==> src/rtl/serial_term_rx.sv <==
// rtl/serial_term_rx.sv - 8N1 UART receiver with show-ahead byte FIFO.
// Optional two-flop input synchroniser: define SERIAL_TERM_RX_SYNC_EN.
module serial_term_rx #(
  parameter int CLKS_PER_BIT = 434,
  parameter int FIFO_AW      = 4
) (
  input  logic             clk,
  input  logic             reset,
  input  logic             rx_in,
  input  logic             rd_en,
  output logic [7:0]       rd_data,
  output logic             empty,
  output logic             full,
  output logic [FIFO_AW:0] count,
  output logic             frame_err,
  output logic             overrun
);

  localparam int CW    = $clog2(CLKS_PER_BIT);
  localparam int DEPTH = 1 << FIFO_AW;
  localparam logic [CW-1:0] HALF_LAST = CW'(CLKS_PER_BIT / 2 - 1);
  localparam logic [CW-1:0] BIT_LAST  = CW'(CLKS_PER_BIT - 1);

  localparam logic [2:0] IDLE    = 3'd0;
  localparam logic [2:0] START   = 3'd1;
  localparam logic [2:0] DATA    = 3'd2;
  localparam logic [2:0] STOP    = 3'd3;
  localparam logic [2:0] WAIT_HI = 3'd4;

  logic rx_s;

`ifdef SERIAL_TERM_RX_SYNC_EN
  logic [1:0] sync_q;
  always_ff @(posedge clk) begin
    if (reset) sync_q <= 2'b11;
    else       sync_q <= {sync_q[0], rx_in};
  end
  assign rx_s = sync_q[1];
`else
  assign rx_s = rx_in;
`endif

  logic [2:0]      state;
  logic [CW-1:0]   cnt;
  logic [2:0]      bit_idx;
  logic [7:0]      shreg;
  logic [FIFO_AW:0] wr_ptr, rd_ptr;
  logic [7:0]      mem [DEPTH];
  logic            stop_sample, pop, push;

  assign empty = (wr_ptr == rd_ptr);
  assign full  = (wr_ptr[FIFO_AW] != rd_ptr[FIFO_AW]) &&
                 (wr_ptr[FIFO_AW-1:0] == rd_ptr[FIFO_AW-1:0]);
  assign count = wr_ptr - rd_ptr;
  assign rd_data = empty ? 8'h00 : mem[rd_ptr[FIFO_AW-1:0]];

  // A pop in the stop-sample cycle frees a slot, so a full FIFO still accepts the byte.
  assign stop_sample = (state == STOP) && (cnt == BIT_LAST);
  assign pop  = rd_en && !empty;
  assign push = stop_sample && rx_s && (!full || pop);

  always_ff @(posedge clk) begin
    if (push) mem[wr_ptr[FIFO_AW-1:0]] <= shreg;
  end

  always_ff @(posedge clk) begin
    if (reset) begin
      state     <= IDLE;
      cnt       <= '0;
      bit_idx   <= 3'd0;
      shreg     <= 8'h00;
      wr_ptr    <= '0;
      rd_ptr    <= '0;
      frame_err <= 1'b0;
      overrun   <= 1'b0;
    end else begin
      frame_err <= 1'b0;
      overrun   <= 1'b0;
      if (push) wr_ptr <= wr_ptr + 1'b1;
      if (pop)  rd_ptr <= rd_ptr + 1'b1;

      case (state)
        IDLE: begin
          if (!rx_s) begin
            cnt   <= '0;
            state <= START;
          end
        end
        START: begin
          if (cnt == HALF_LAST) begin
            if (!rx_s) begin
              state   <= DATA;
              cnt     <= '0;
              bit_idx <= 3'd0;
            end else begin
              state <= IDLE;
            end
          end else begin
            cnt <= cnt + 1'b1;
          end
        end
        DATA: begin
          if (cnt == BIT_LAST) begin
            cnt     <= '0;
            shreg   <= {rx_s, shreg[7:1]};
            bit_idx <= bit_idx + 3'd1;
            if (bit_idx == 3'd7) state <= STOP;
          end else begin
            cnt <= cnt + 1'b1;
          end
        end
        STOP: begin
          if (cnt == BIT_LAST) begin
            cnt <= '0;
            if (rx_s) begin
              state <= IDLE;
              if (!push) overrun <= 1'b1;
            end else begin
              frame_err <= 1'b1;
              state     <= WAIT_HI;
            end
          end else begin
            cnt <= cnt + 1'b1;
          end
        end
        WAIT_HI: begin
          if (rx_s) state <= IDLE;
        end
        default: state <= IDLE;
      endcase
    end
  end

endmodule

==> config.mk <==
export PLATFORM = asap7
export DESIGN_NAME = serial_term_rx
export DESIGN_NICKNAME = d
export VERILOG_FILES = /design/src/rtl/serial_term_rx.sv
export SDC_FILE = /design/constraint.sdc
export NUM_CORES = 1
export LEC_CHECK = 0
export ABC_AREA = 1
export ABC_CLOCK_PERIOD_IN_PS = 410
export BUFFER_PORTS_ARGS = -buffer_cell BUFx2_ASAP7_75t_R
export CAP_MARGIN = 20
export CELL_PAD_IN_SITES_DETAIL_PLACEMENT = 1
export CELL_PAD_IN_SITES_GLOBAL_PLACEMENT = 2
export CORE_AREA = 1 1 26.1 26.3
export CORNER = TC
export CTS_BUF_LIST = BUFx4_ASAP7_75t_R BUFx8_ASAP7_75t_R BUFx16f_ASAP7_75t_R
export CTS_CLUSTER_DIAMETER = 15
export DETAILED_ROUTE_END_ITERATION = 6
export DIE_AREA = 0 0 27.1 27.3
export PLACE_DENSITY = 0.53
export REMOVE_ABC_BUFFERS = 1
export SKIP_CTS_REPAIR_TIMING = 1
export SLEW_MARGIN = 20
export SYNTH_ARGS = -nofsm -noshare
export SYNTH_HDL_FRONTEND = slang
export SYNTH_SLANG_ARGS = --single-unit
==> constraint.sdc <==
# times in ps, capacitances in fF
create_clock -name clk -period 410 [get_ports clk]
set_input_delay 20.5 -clock clk [delete_from_list [all_inputs] [get_ports clk]]
set_output_delay 20.5 -clock clk [all_outputs]
set_load 1 [all_outputs]
# --- Word-level counts from Yosys, hierarchy flattened ---
# Memory sizes are Yosys's and may differ from the RTL's. A register that Yosys moved wholly into a read port is not among the register bits.
# Cells that the tools add are included.
totals:
  reg_bits: 35
  ram_bits: 128
  out_inout_bits: 17
  elab_cells: 75
  mem_count: 1
memory_table:
  columns: ["memory", "depth", "width", "rd", "rd_clocked_by_memory_dff", "wr", "line", "rtl"]
  rows:
  - ["mem", 16, 8, 1, 1, 1, "48", "logic [7:0] mem [DEPTH];"]
classes:
  n_addsub: 5
  eq_ne: 17
  muxes: 24
  bitwise: 3
  reduce_logical: 17
op_table:
  columns: ["op", "n"]
  rows:
  - ["$mux 3", 10]
  - ["$mux 9", 3]
  - ["$pmux 9 s3", 1]
  - ["$pmux 3 s5", 1]
  - ["$ne 2x2->1 const B", 6]
  - ["$add 5x1->5 const B", 2]
  - ["$add 9x1->9 const B", 1]
  - ["$eq 9x8->1 const B", 1]
  - ["$eq 9x9->1 const B", 1]
  - ["$mux 4", 2]
  - ["$mux 8", 1]
  - ["$eq 3x2->1 const B", 2]
  - ["$eq 3x3->1 const B", 2]
  - ["$pmux 3 s2", 1]
  - ["$reduce_and 6->1", 1]
  - ["$eq 5x5->1", 1]
  - ["$logic_and 1x1->1", 5]
  - ["$sub 5x5->5", 1]
  - ["$eq 4x4->1", 1]
  - ["$mux 1", 4]
  - ["$reduce_and 4->1", 1]
  - ["$reduce_or 4->1", 1]
  - ["$add 3x1->3 const B", 1]
  - ["$eq 3x1->1 const B", 1]
  - ["other kinds (12)", 15]

# --- Longest topological paths before layout ---
# Gate-level depths: netlist (run 1).
logic_depth:
  word_depth: 7
  mapped_depth: 11
  ltp_nobuf: 9

# --- Worst setup path after synthesis (run 1) ---
# OpenSTA, ideal clock, no wires.
synth_timing:
  path_kind: "register to register"
  start: "reg wr_ptr[2]"
  end: "mem mem[14][0]"
  setup_time_ps: 20.6
  arrival_time_ps: 318.5
  t_required_ps: 389.4
  path_slack_ps: 70.9
  path_stages_with_launch: 11
  path_buffers: 2
  period_less_slack_ps: 339.1
  cell_sequence: "DFFHQNx1 -> BUFx2 -> XOR2x2 -> NOR2x1 -> NAND2x2 -> NOR3x2 -> NOR2x2 -> NAND2x1 -> BUFx3 -> OAI21x1 -> NAND2x1"
synth_via:
  elab_chain_len: 7
  word_cells_on_any_way: 10
  classes_between: "2 x eq/ne; 2 x mux; 6 x reduce/logical"
synth_lines:
  columns: ["element", "line", "rtl"]
  rows:
  - ["start: declaration", "47", "logic [FIFO_AW:0] wr_ptr, rd_ptr;"]
  - ["start signal: assignment", "79", "if (push) wr_ptr <= wr_ptr + 1'b1;"]
  - ["$eq 5x5->1 or $eq 4x4->1 (tied branches)", "51, 53", null]
  - ["$logic_not 1->1 or $logic_and 1x1->1 (tied branches)", "59, 52", null]
  - ["$logic_and 1x1->1 or $logic_not 1->1 (tied branches)", "59, 60", null]
  - ["$logic_or 1x1->1", "60", "assign push = stop_sample && rx_s && (!full || pop);"]
  - ["$logic_and 1x1->1", "60", null]
  - ["$mux 1", "63", "if (push) mem[wr_ptr[FIFO_AW-1:0]] <= shreg;"]
  - ["$mux 1 (not written as such)", "63", null]
  - ["end: declaration", "48", null]
# Several ways; a longest one is shown, not always the timed one.

==> results of run 1 <==
==> worst reg2reg max path, stage delays in order, from the launching register on <==
cell	delay, ps
DFFHQNx1	71
XOR2x2	39
NOR2x1	16
NAND2x2	18
NOR3x2	32
NOR2x2	48
NAND2x2	38
BUFx6f	46
OAI21x1	30
NAND2x1	20
==> through the flow <==
| stage | TNS (ps) | cell area, µm² | worst slack [ps] | hold WS [ps] |
|---|---|---|---|---|
| 6_report | 0 | 161.2 | 20.02 | 1.706 |
| 3_3_place_gp | 0 | 153.2 | 38.85 | 60.14 |
| 4_1_cts | -7.961 | 160.5 | -7.961 | -32.80 |
| 3_5_place_dp | 0 | 153.2 | 36.98 | 60.20 |
| 5_1_grt | -1.069 | 161.2 | -1.069 | 0.5520 |
| 2_1_floorplan | -13286 | 141.7 | -178.2 | 15.21 |
==> path summary, 6_finish.rpt <==
check                to  cells after the start  slack [ps]  startpoint
max          rd_data[1]                      8          20    register
min           frame_err                      4           2       rx_in
max reg2reg   mem[0][4]                      9          35   rd_ptr[1]
min reg2reg  mem[11][3]                      3          63  mem[11][3]
==> cells in the final DEF, fill, tap and decap left out, drive strengths merged, types with 25 or more instances in the layout <==
master	instances
DFFHQN	167
NOR2	26
NAND2	162
AOI21	33
NAND3	134
BUF	94
OA21	25
INV	197
OAI21	137
AO21	190
==> final cells by class <==
| type | count | area (µm²) | area share [%] |
|---|---|---|---|
| clock buffers | 22 | 6.328 | 3.925 |
| clock inverters | 10 | 0.9769 | 0.6060 |
| inverters | 188 | 8.354 | 5.183 |
| multi-input cells | 768 | 84.75 | 52.58 |
| flip-flops and latches | 167 | 48.71 | 30.22 |
| well taps | 186 | 5.424 | 3.365 |
| repair buffers | 72 | 6.648 | 4.124 |
==> state kept, by name (all words and copies together), names as in the netlist, named ones only <==
register / flops
frame_err: 1
wr_ptr: 5
state: 3
overrun: 1
cnt: 9
mem: 128
shreg: 8
rd_ptr: 5
bit_idx: 3
==> cell families (layout without fill, tap and decap cells) <==
family,Yosys count,in the layout
compound gates,385,385
simple gates,367,367
xor+xnor,13,13
fa+ha+maj,3,3
buf+inv,276,292
flops,167,167
==> where the power goes <==
| group | total, mW | internal, mW | leakage, nW | switching (mW) |
|---|---|---|---|---|
| combinational | 0.0815 | 0.0280 | 103 | 0.0534 |
| clock | 0.557 | 0.334 | 10.7 | 0.223 |
| sequential | 0.494 | 0.492 | 36.6 | 0.00245 |
==> per-layer routing <==
metal	vias up	GRT usage [%]	wire length, µm
M4	35	1.453	126
M3	192	12.97	1874
M5	0	1.368	49
M1	3911	-	-
M7	-	0	0
M6	0	0	0
M2	5816	15.70	1804
==> flow_metrics.env, run 1 <==
export IMPL_coreArea_um2=629.2
export IMPL_period_share_pct=95.12
export IMPL_max_slew_margin_pct=32.61
export IMPL_synth_area_um2=148.8
export IMPL_crit_type="register to output port"
export IMPL_cts_root_buf="BUFx8"
export IMPL_die_h_um=27.30
export IMPL_crit_path_end_kind="output port"
export IMPL_cts_buffers=17
export IMPL_cp_max_fo=35
export IMPL_clkSlewWorstSetupHoldPaths_ps=13
export IMPL_dp_cells=1373
export IMPL_cts_buffer_depth=2
export IMPL_cts_tree="done"
export IMPL_synth_compound_area_share_pct=26.20
export IMPL_fin_cells=1413
export IMPL_final_core_util_pct=25.62
export IMPL_wl_per_cell_um=2.727
export IMPL_crit_family="compound AO/OA/AOI/OAI gates"
export IMPL_gp_congestion=0.5264
export IMPL_synth_top_area_share_pct=32.72
export IMPL_die_w_um=27.10
export IMPL_synth_common_cells="190 x AO21x1, 185 x INVx1, 167 x DFFHQNx1, 159 x NAND2x1, 137 x OAI21x1"
export IMPL_first_iter_violations=183
export IMPL_cp_buffers_inverters=3
export IMPL_vias=9954
export IMPL_report_final_slew_viol_count=0
export IMPL_nNetsFinal=1221
export IMPL_wl_um=3853
export IMPL_ys_flop_type="DFFHQNx1"
export IMPL_vdd_drop_max_mv=2.871
export IMPL_first_pass_iters=3
export IMPL_arrival_ps=369
export IMPL_drc=0
export IMPL_clock_sinks=167
export IMPL_die_area_um2=739.8
export IMPL_status="finished clean"
export IMPL_synth_seq_area_share_pct=32.72
export IMPL_vias_per_cell=7.045
export IMPL_p_total_mw=1.132
export IMPL_htreeDepth=4
export IMPL_ant_nets=0
export IMPL_p_per_area_mw_per_mm2=7025
export IMPL_grt_pass1_vias=9685
export IMPL_yosys_area_share_simple_pct=28.93
export IMPL_path_cells="INVx2, BUFx4, AO21x1, AO21x1, AO21x1, AO21x1, AOI21x1, BUFx2"
export IMPL_port_buffers=20
export IMPL_drive_gt1_share_pct=14.67
export IMPL_max_stage_delay_ps=65
export IMPL_synth_area_leader_cell="DFFHQNx1"
export IMPL_gr_usage_all_layers_pct=6.487
export IMPL_synthTopCellsByArea="DFFHQNx1 33%, NAND3x1 14%, AO21x1 11%"
export IMPL_finalSetupViolations=0
export IMPL_hold_viol_final=0
export IMPL_ios=21
export IMPL_overflow=0
export IMPL_synthesis_area_per_instance_um2=0.1229
export IMPL_yosys_area_share_xor_xnor_pct=1.401
export IMPL_n_fill_cell=3183
export IMPL_yosysWarnings=1
export IMPL_yosysMostFrequentCell="AO21x1"
export IMPL_yosysUniqueCellTypes=27
export IMPL_worstSetupStartpointType="register"
export IMPL_grt_start_max_net_pins=65
export IMPL_slowest_stage="DFFHQNx2"
export IMPL_period_needed_ps=390.0
export IMPL_synth_fa_ha_area_share_pct=0.4114
export IMPL_ys_ff_latch=167
export IMPL_rsz0062_at_grt="true"
export IMPL_area_growth_pct=8.296
export IMPL_worst_pin_slew_ps=215.7
export IMPL_start_util_pct=23.66
export IMPL_hold_class="input pin to register"
export IMPL_async_flop_share_pct=0
export IMPL_crit_path_frequent_cell="AO21x1"
export IMPL_clock_skew_ps=7.347
export IMPL_grt_pass1_wl_um=5714
export IMPL_cellLeakagePower_nw=150.2
export IMPL_clk_latency_ps=83
export IMPL_synth_comb_area_leader="simple AND/OR/NAND/NOR gates"
export IMPL_fmax_mhz=2564
export IMPL_n_antenna_cell=0
export IMPL_crit_required_ps=390
export IMPL_syn_instance_count=1211
export IMPL_dpl_hpwl_um=2400
export IMPL_cap_viol_max_count=0
export IMPL_num_rows=93
Power figures use the tool's default switching activity.
==> run 2, diff against run 1 <==
Settings changed: CORE_AREA 1 1 26.1 26.3 to 1 1 25.6 25.8, DIE_AREA 0 0 27.1 27.3 to 0 0 26.6 26.8, PLACE_DENSITY 0.53 to 0.55.
==> run 2 against run 1 <==
  * Cell count down 0.28%
  * Fmax is 1.2% higher
  * Via count fell by 0.32%
  * Critical endpoint is now count[3]
  * Sequential power about the same
  * Clock skew increased by 4.4 ps
  * Sequential cell count unchanged
  * Combinational power down 0.6%
  * Routed wire length decreased by 2.4%
  * Die area fell by 3.6%
  * Non-clock buffer count increased by 1
  * Worst hold slack improved by 3.6 ps
  * First-iteration DRC count shrank 48%
==> flow_metrics.env, run 2 (synthesized netlist as in run 1, its figures left out) <==
export IMPL_final_core_util_pct=26.71
export IMPL_hold_depth=4
export IMPL_finalSetupViolations=0
export IMPL_min_from="reset"
export IMPL_max_slew_margin_pct=46.32
export IMPL_fmax_mhz=2594
export IMPL_gp_congestion=0.5358
export IMPL_report_final_slew_viol_count=0
export IMPL_ant_nets=0
export IMPL_overflow=0
export IMPL_rsz0062_at_grt="false"
export IMPL_nNetsFinal=1222
export IMPL_reg2reg_to="mem[11][7]"
export IMPL_vias=9922
export IMPL_grt_start_max_net_pins=65
export IMPL_coreArea_um2=603.7
export IMPL_hold_end="state[2]"
export IMPL_vdd_drop_max_mv=2.670
export IMPL_final_cell_mix="190 x AO21x1, 180 x INVx1, 164 x DFFHQNx1"
export IMPL_p_per_area_mw_per_mm2=7057
export IMPL_r2r_start="rd_ptr[3]"
export IMPL_htreeDepth=4
export IMPL_rrSetupSlack_ps=59
export IMPL_port_buffers=20
export IMPL_cts_root_buf="BUFx8"
export IMPL_cts_buffer_depth=2
export IMPL_vias_per_cell=7.042
export IMPL_cts_tree="done"
export IMPL_clock_sinks=167
export IMPL_worstRegToRegCells=9
export IMPL_area_growth_pct=8.336
export IMPL_wl_m4_um=124
export IMPL_first_pass_iters=4
export IMPL_largest_reg_flops=128
export IMPL_crit_path_end_kind="output port"
export IMPL_wl_per_cell_um=2.669
export IMPL_cts_buffers=17
export IMPL_die_w_um=26.60
export IMPL_dp_cells=1371
export IMPL_cap_viol_max_count=0
export IMPL_grt_pass1_vias=9630
export IMPL_wl_m2_um=1756
export IMPL_worstSetupStartpointType="register"
export IMPL_clock_skew_ps=11.73
export IMPL_wl_um=3761
export IMPL_grt_pass1_wl_um=5600
export IMPL_status="finished clean"
export IMPL_hold_viol_final=0
export IMPL_fin_cells=1409
export IMPL_drive_gt1_share_pct=14.91
export IMPL_drc=0
export IMPL_arrival_ps=365
export IMPL_die_h_um=26.80
export IMPL_cellLeakagePower_nw=151.0
export IMPL_n_fill_cell=3111
export IMPL_crit_type="register to output port"
export IMPL_ios=21
export IMPL_clk_latency_ps=86
export IMPL_final_common_cell="AO21x1"
export IMPL_cp_max_fo=6
export IMPL_dpl_hpwl_um=2426
export IMPL_clkSlewWorstSetupHoldPaths_ps=13
export IMPL_num_rows=91
export IMPL_tns_ps=0
export IMPL_start_util_pct=24.66
export IMPL_hold_class="input pin to register"
export IMPL_period_share_pct=94.02
export IMPL_first_iter_violations=96
export IMPL_gr_usage_all_layers_pct=6.528
export IMPL_wl_m3_um=1826
export IMPL_n_antenna_cell=0
export IMPL_crit_required_ps=390
export IMPL_die_area_um2=712.9
export IMPL_period_needed_ps=385.5
export IMPL_worst_pin_slew_ps=171.8
run 2: layout make-up:
cell class	count	area [µm²]	share of cell area, %
Inverter	188	8.340	5.172
Clock buffer	25	6.780	4.204
Timing Repair Buffer	73	6.853	4.250
Sequential cell	167	48.74	30.23
Multi-Input combinational cell	768	84.81	52.59
Tap cell	182	5.307	3.291
Clock inverter	6	0.4228	0.2622
run 2: stage by stage:
stage | setup slack, ps | power [mW] | hold slack (ps) | cell area (µm²)
floorplan | -178.2 | 0.5745 | 15.21 | 141.7
global placement | 70.15 | 0.5892 | 59.95 | 153.3
detailed placement | 66.16 | 0.5892 | 59.98 | 153.3
CTS | -8.222 | 1.150 | -32.49 | 160.5
global route | 0.1066 | 1.170 | 1.333 | 161.3
finish | 24.51 | 1.138 | 5.330 | 161.3
run 2: worst max-delay path by stage:
| stage | start | endpoint | slack, ps |
|---|---|---|---|
| 4_1_cts | register | rd_data[7] | -8 |
| 6_report | wr_ptr[0] | count[3] | 25 |
| 2_1_floorplan | register | rd_data[0] | -178 |
| 5_1_grt | wr_ptr[0] | count[3] | 0.1 |
| 3_5_place_dp | rd_ptr[3] | mem[14][0] | 66 |
| 3_3_place_gp | rd_ptr[3] | mem[14][0] | 70 |
run 2: where the power goes:
part / internal, mW / switching (mW) / leakage (nW) / total, mW
clock network: 0.349 / 0.213 / 10.9 / 0.563
registers: 0.492 / 0.00246 / 36.7 / 0.494
logic: 0.0279 / 0.0530 / 103 / 0.0810
total: 0.869 / 0.269 / 151 / 1.14
run 2: critical path, stage by stage (launching register included):
cell and delay (ps):
DFFHQNx2 76, INVx2 21, NOR2x1 16, FAx1 25, INVx1 18, FAx1 34, FAx1 55, INVx1 15
BUFx2 21
run 2: per-layer routing:
metal  share of wire [%]  GRT usage (%)  up-vias
M7                     0              0        -
M1                     -              -     3912
M5                   1.4          1.500        0
M6                     0              0        0
M2                    47          15.71     5777
M4                   3.3          1.423       40
M3                    49          13.06      193
==> run 3, diff against run 2 <==
Settings changed: BUFFER_PORTS_ARGS -buffer_cell BUFx2_ASAP7_75t_R to -buffer_cell BUFx4_ASAP7_75t_R, CORE_AREA 1 1 25.6 25.8 to 1.5 1.5 26.1 26.3, DIE_AREA 0 0 26.6 26.8 to 0 0 27.6 27.8, SKIP_LAST_GASP from default to 1.
==> run 3 against run 2 <==
  * Sequential cell count unchanged
  * Critical path depth down 1
  * Fmax down 2.4%
  * Core utilization up 0.10 points
  * Combinational power down 3.2%
  * Critical path type unchanged
  * Non-clock buffer count down 1
  * Clock power up 2%
  * Sequential power about the same
  * Die area up 7.6%
  * Count of clock-buffer cells in the layout up 1
  * Largest power group unchanged
==> flow_metrics.env, run 3 (synthesized netlist as in run 1, its figures left out) <==
export IMPL_report_final_slew_viol_count=0
export IMPL_port_buffers=20
export IMPL_r2r_start="state[0]"
export IMPL_htreeDepth=4
export IMPL_reg2reg_to="mem[11][3]"
export IMPL_vdd_drop_max_mv=3.434
export IMPL_max_slew_margin_pct=44.61
export IMPL_vias_per_cell=7.138
export IMPL_cellLeakagePower_nw=153.0
export IMPL_wl_um=3860
export IMPL_worstRegToRegCells=8
export IMPL_p_total_mw=1.150
export IMPL_gp_congestion=0.5317
export IMPL_wl_m4_um=135
export IMPL_period_needed_ps=394.9
export IMPL_first_iter_violations=77
export IMPL_cap_viol_max_count=0
export IMPL_cts_buffer_depth=2
export IMPL_n_antenna_cell=0
export IMPL_die_h_um=27.80
export IMPL_area_growth_pct=8.747
export IMPL_cts_root_buf="BUFx8"
export IMPL_crit_type="register to output port"
export IMPL_wl_per_cell_um=2.741
export IMPL_hold_viol_final=0
export IMPL_clkSlewWorstSetupHoldPaths_ps=15
export IMPL_die_w_um=27.60
export IMPL_wl_m3_um=1866
export IMPL_status="finished clean"
export IMPL_largest_reg_flops=128
export IMPL_rrSetupSlack_ps=29
export IMPL_hold_end="cnt[6]"
export IMPL_path_cells="BUFx10, AO21x1, AO21x1, AO21x1, AO21x1, AOI21x1, BUFx4"
export IMPL_max_stage_delay_ps=68
export IMPL_rsz0062_at_grt="false"
export IMPL_clk_latency_ps=84
export IMPL_hold_class="input pin to register"
export IMPL_n_fill_cell=3082
export IMPL_grt_pass1_vias=9774
export IMPL_cp_max_fo=64
export IMPL_dr_max_layer_used="M5"
export IMPL_vias=10050
export IMPL_die_area_um2=767.3
export IMPL_ant_nets=0
export IMPL_coreArea_um2=603.7
export IMPL_clock_skew_ps=8.789
export IMPL_final_cell_mix="190 x AO21x1, 181 x INVx1, 166 x DFFHQNx1"
export IMPL_cts_tree="done"
export IMPL_start_util_pct=24.66
export IMPL_final_common_cell="AO21x1"
export IMPL_crit_required_ps=390
export IMPL_crit_path_frequent_cell="AO21x1"
export IMPL_dpl_hpwl_um=2411
export IMPL_hold_depth=5
export IMPL_final_core_util_pct=26.81
export IMPL_worst_pin_slew_ps=177.2
export IMPL_grt_pass1_wl_um=5742
export IMPL_grt_start_max_net_pins=65
export IMPL_overflow=0
export IMPL_fmax_mhz=2532
export IMPL_cts_buffers=17
export IMPL_ios=21
export IMPL_first_pass_iters=4
export IMPL_p_per_area_mw_per_mm2=7106
export IMPL_slowest_stage="DFFHQNx2"
export IMPL_period_share_pct=96.33
export IMPL_nNetsFinal=1221
export IMPL_drc=0
export IMPL_worstSetupStartpointType="register"
export IMPL_crit_path_end_kind="output port"
export IMPL_wl_m2_um=1817
export IMPL_drive_gt1_share_pct=14.60
export IMPL_arrival_ps=374
export IMPL_min_from="reset"
export IMPL_num_rows=91
export IMPL_finalSetupViolations=0
export IMPL_gr_usage_all_layers_pct=6.217
export IMPL_clock_sinks=167
-- run 3: cell types whose count changed in the layout (fill, tap and decap cells not counted), sizes merged --
cell | previous run | this run
INV | 194 | 193
-- run 3: report_power, final --
part	switching [mW]	leakage (nW)	internal, mW
sequential	0.00450	36.6	0.492
clock	0.218	11.1	0.358
combinational	0.0512	105	0.0270
-- run 3: area by class of cell --
| cell class | instances | area [µm²] | share of cell area [%] |
|---|---|---|---|
| multi-input combinational | 768 | 84.81 | 52.40 |
| timing repair buffer | 72 | 7.377 | 4.558 |
| tap | 182 | 5.307 | 3.279 |
| clock buffer | 26 | 6.955 | 4.297 |
| clock inverter | 5 | 0.3645 | 0.2252 |
| inverter | 188 | 8.340 | 5.152 |
| sequential | 167 | 48.71 | 30.09 |
-- run 3: worst max-delay path, delay by kind of cell (launching register included) --
kind | cells | cell delay [ps]
compound gates | 5 | 128
flops | 1 | 68
buf+inv | 2 | 76
-- run 3: per-stage QoR --
stage	std cells	area [µm²]	setup WS, ps	setup TNS [ps]	hold WS, ps
2_1_floorplan	1123	141.7	-178.2	-13286	15.21
3_3_place_gp	1371	153.9	34.84	0	62.74
3_5_place_dp	1371	153.9	35.61	0	62.78
4_1_cts	1402	161.2	4.333	0	-31.99
5_1_grt	1408	161.9	3.460	0	8.147
6_report	1408	161.9	15.06	0	10.64
-- run 3: worst max path at each step --
stage | endpoint | depth (start not counted)
after floorplan | rd_data[0] | 6
after global placement | mem[11][2] | 8
after detailed placement | mem[15][1] | 9
after CTS | rd_data[5] | 6
after global routing | count[3] | 8
final | rd_data[7] | 7
-- run 3: routing by layer --
layer	global-route usage, %	vias to the layer above
M1	-	3910
M2	15.16	5871
M3	12.27	235
M4	1.585	34
M5	1.154	0
M6	0	0
M7	0	-
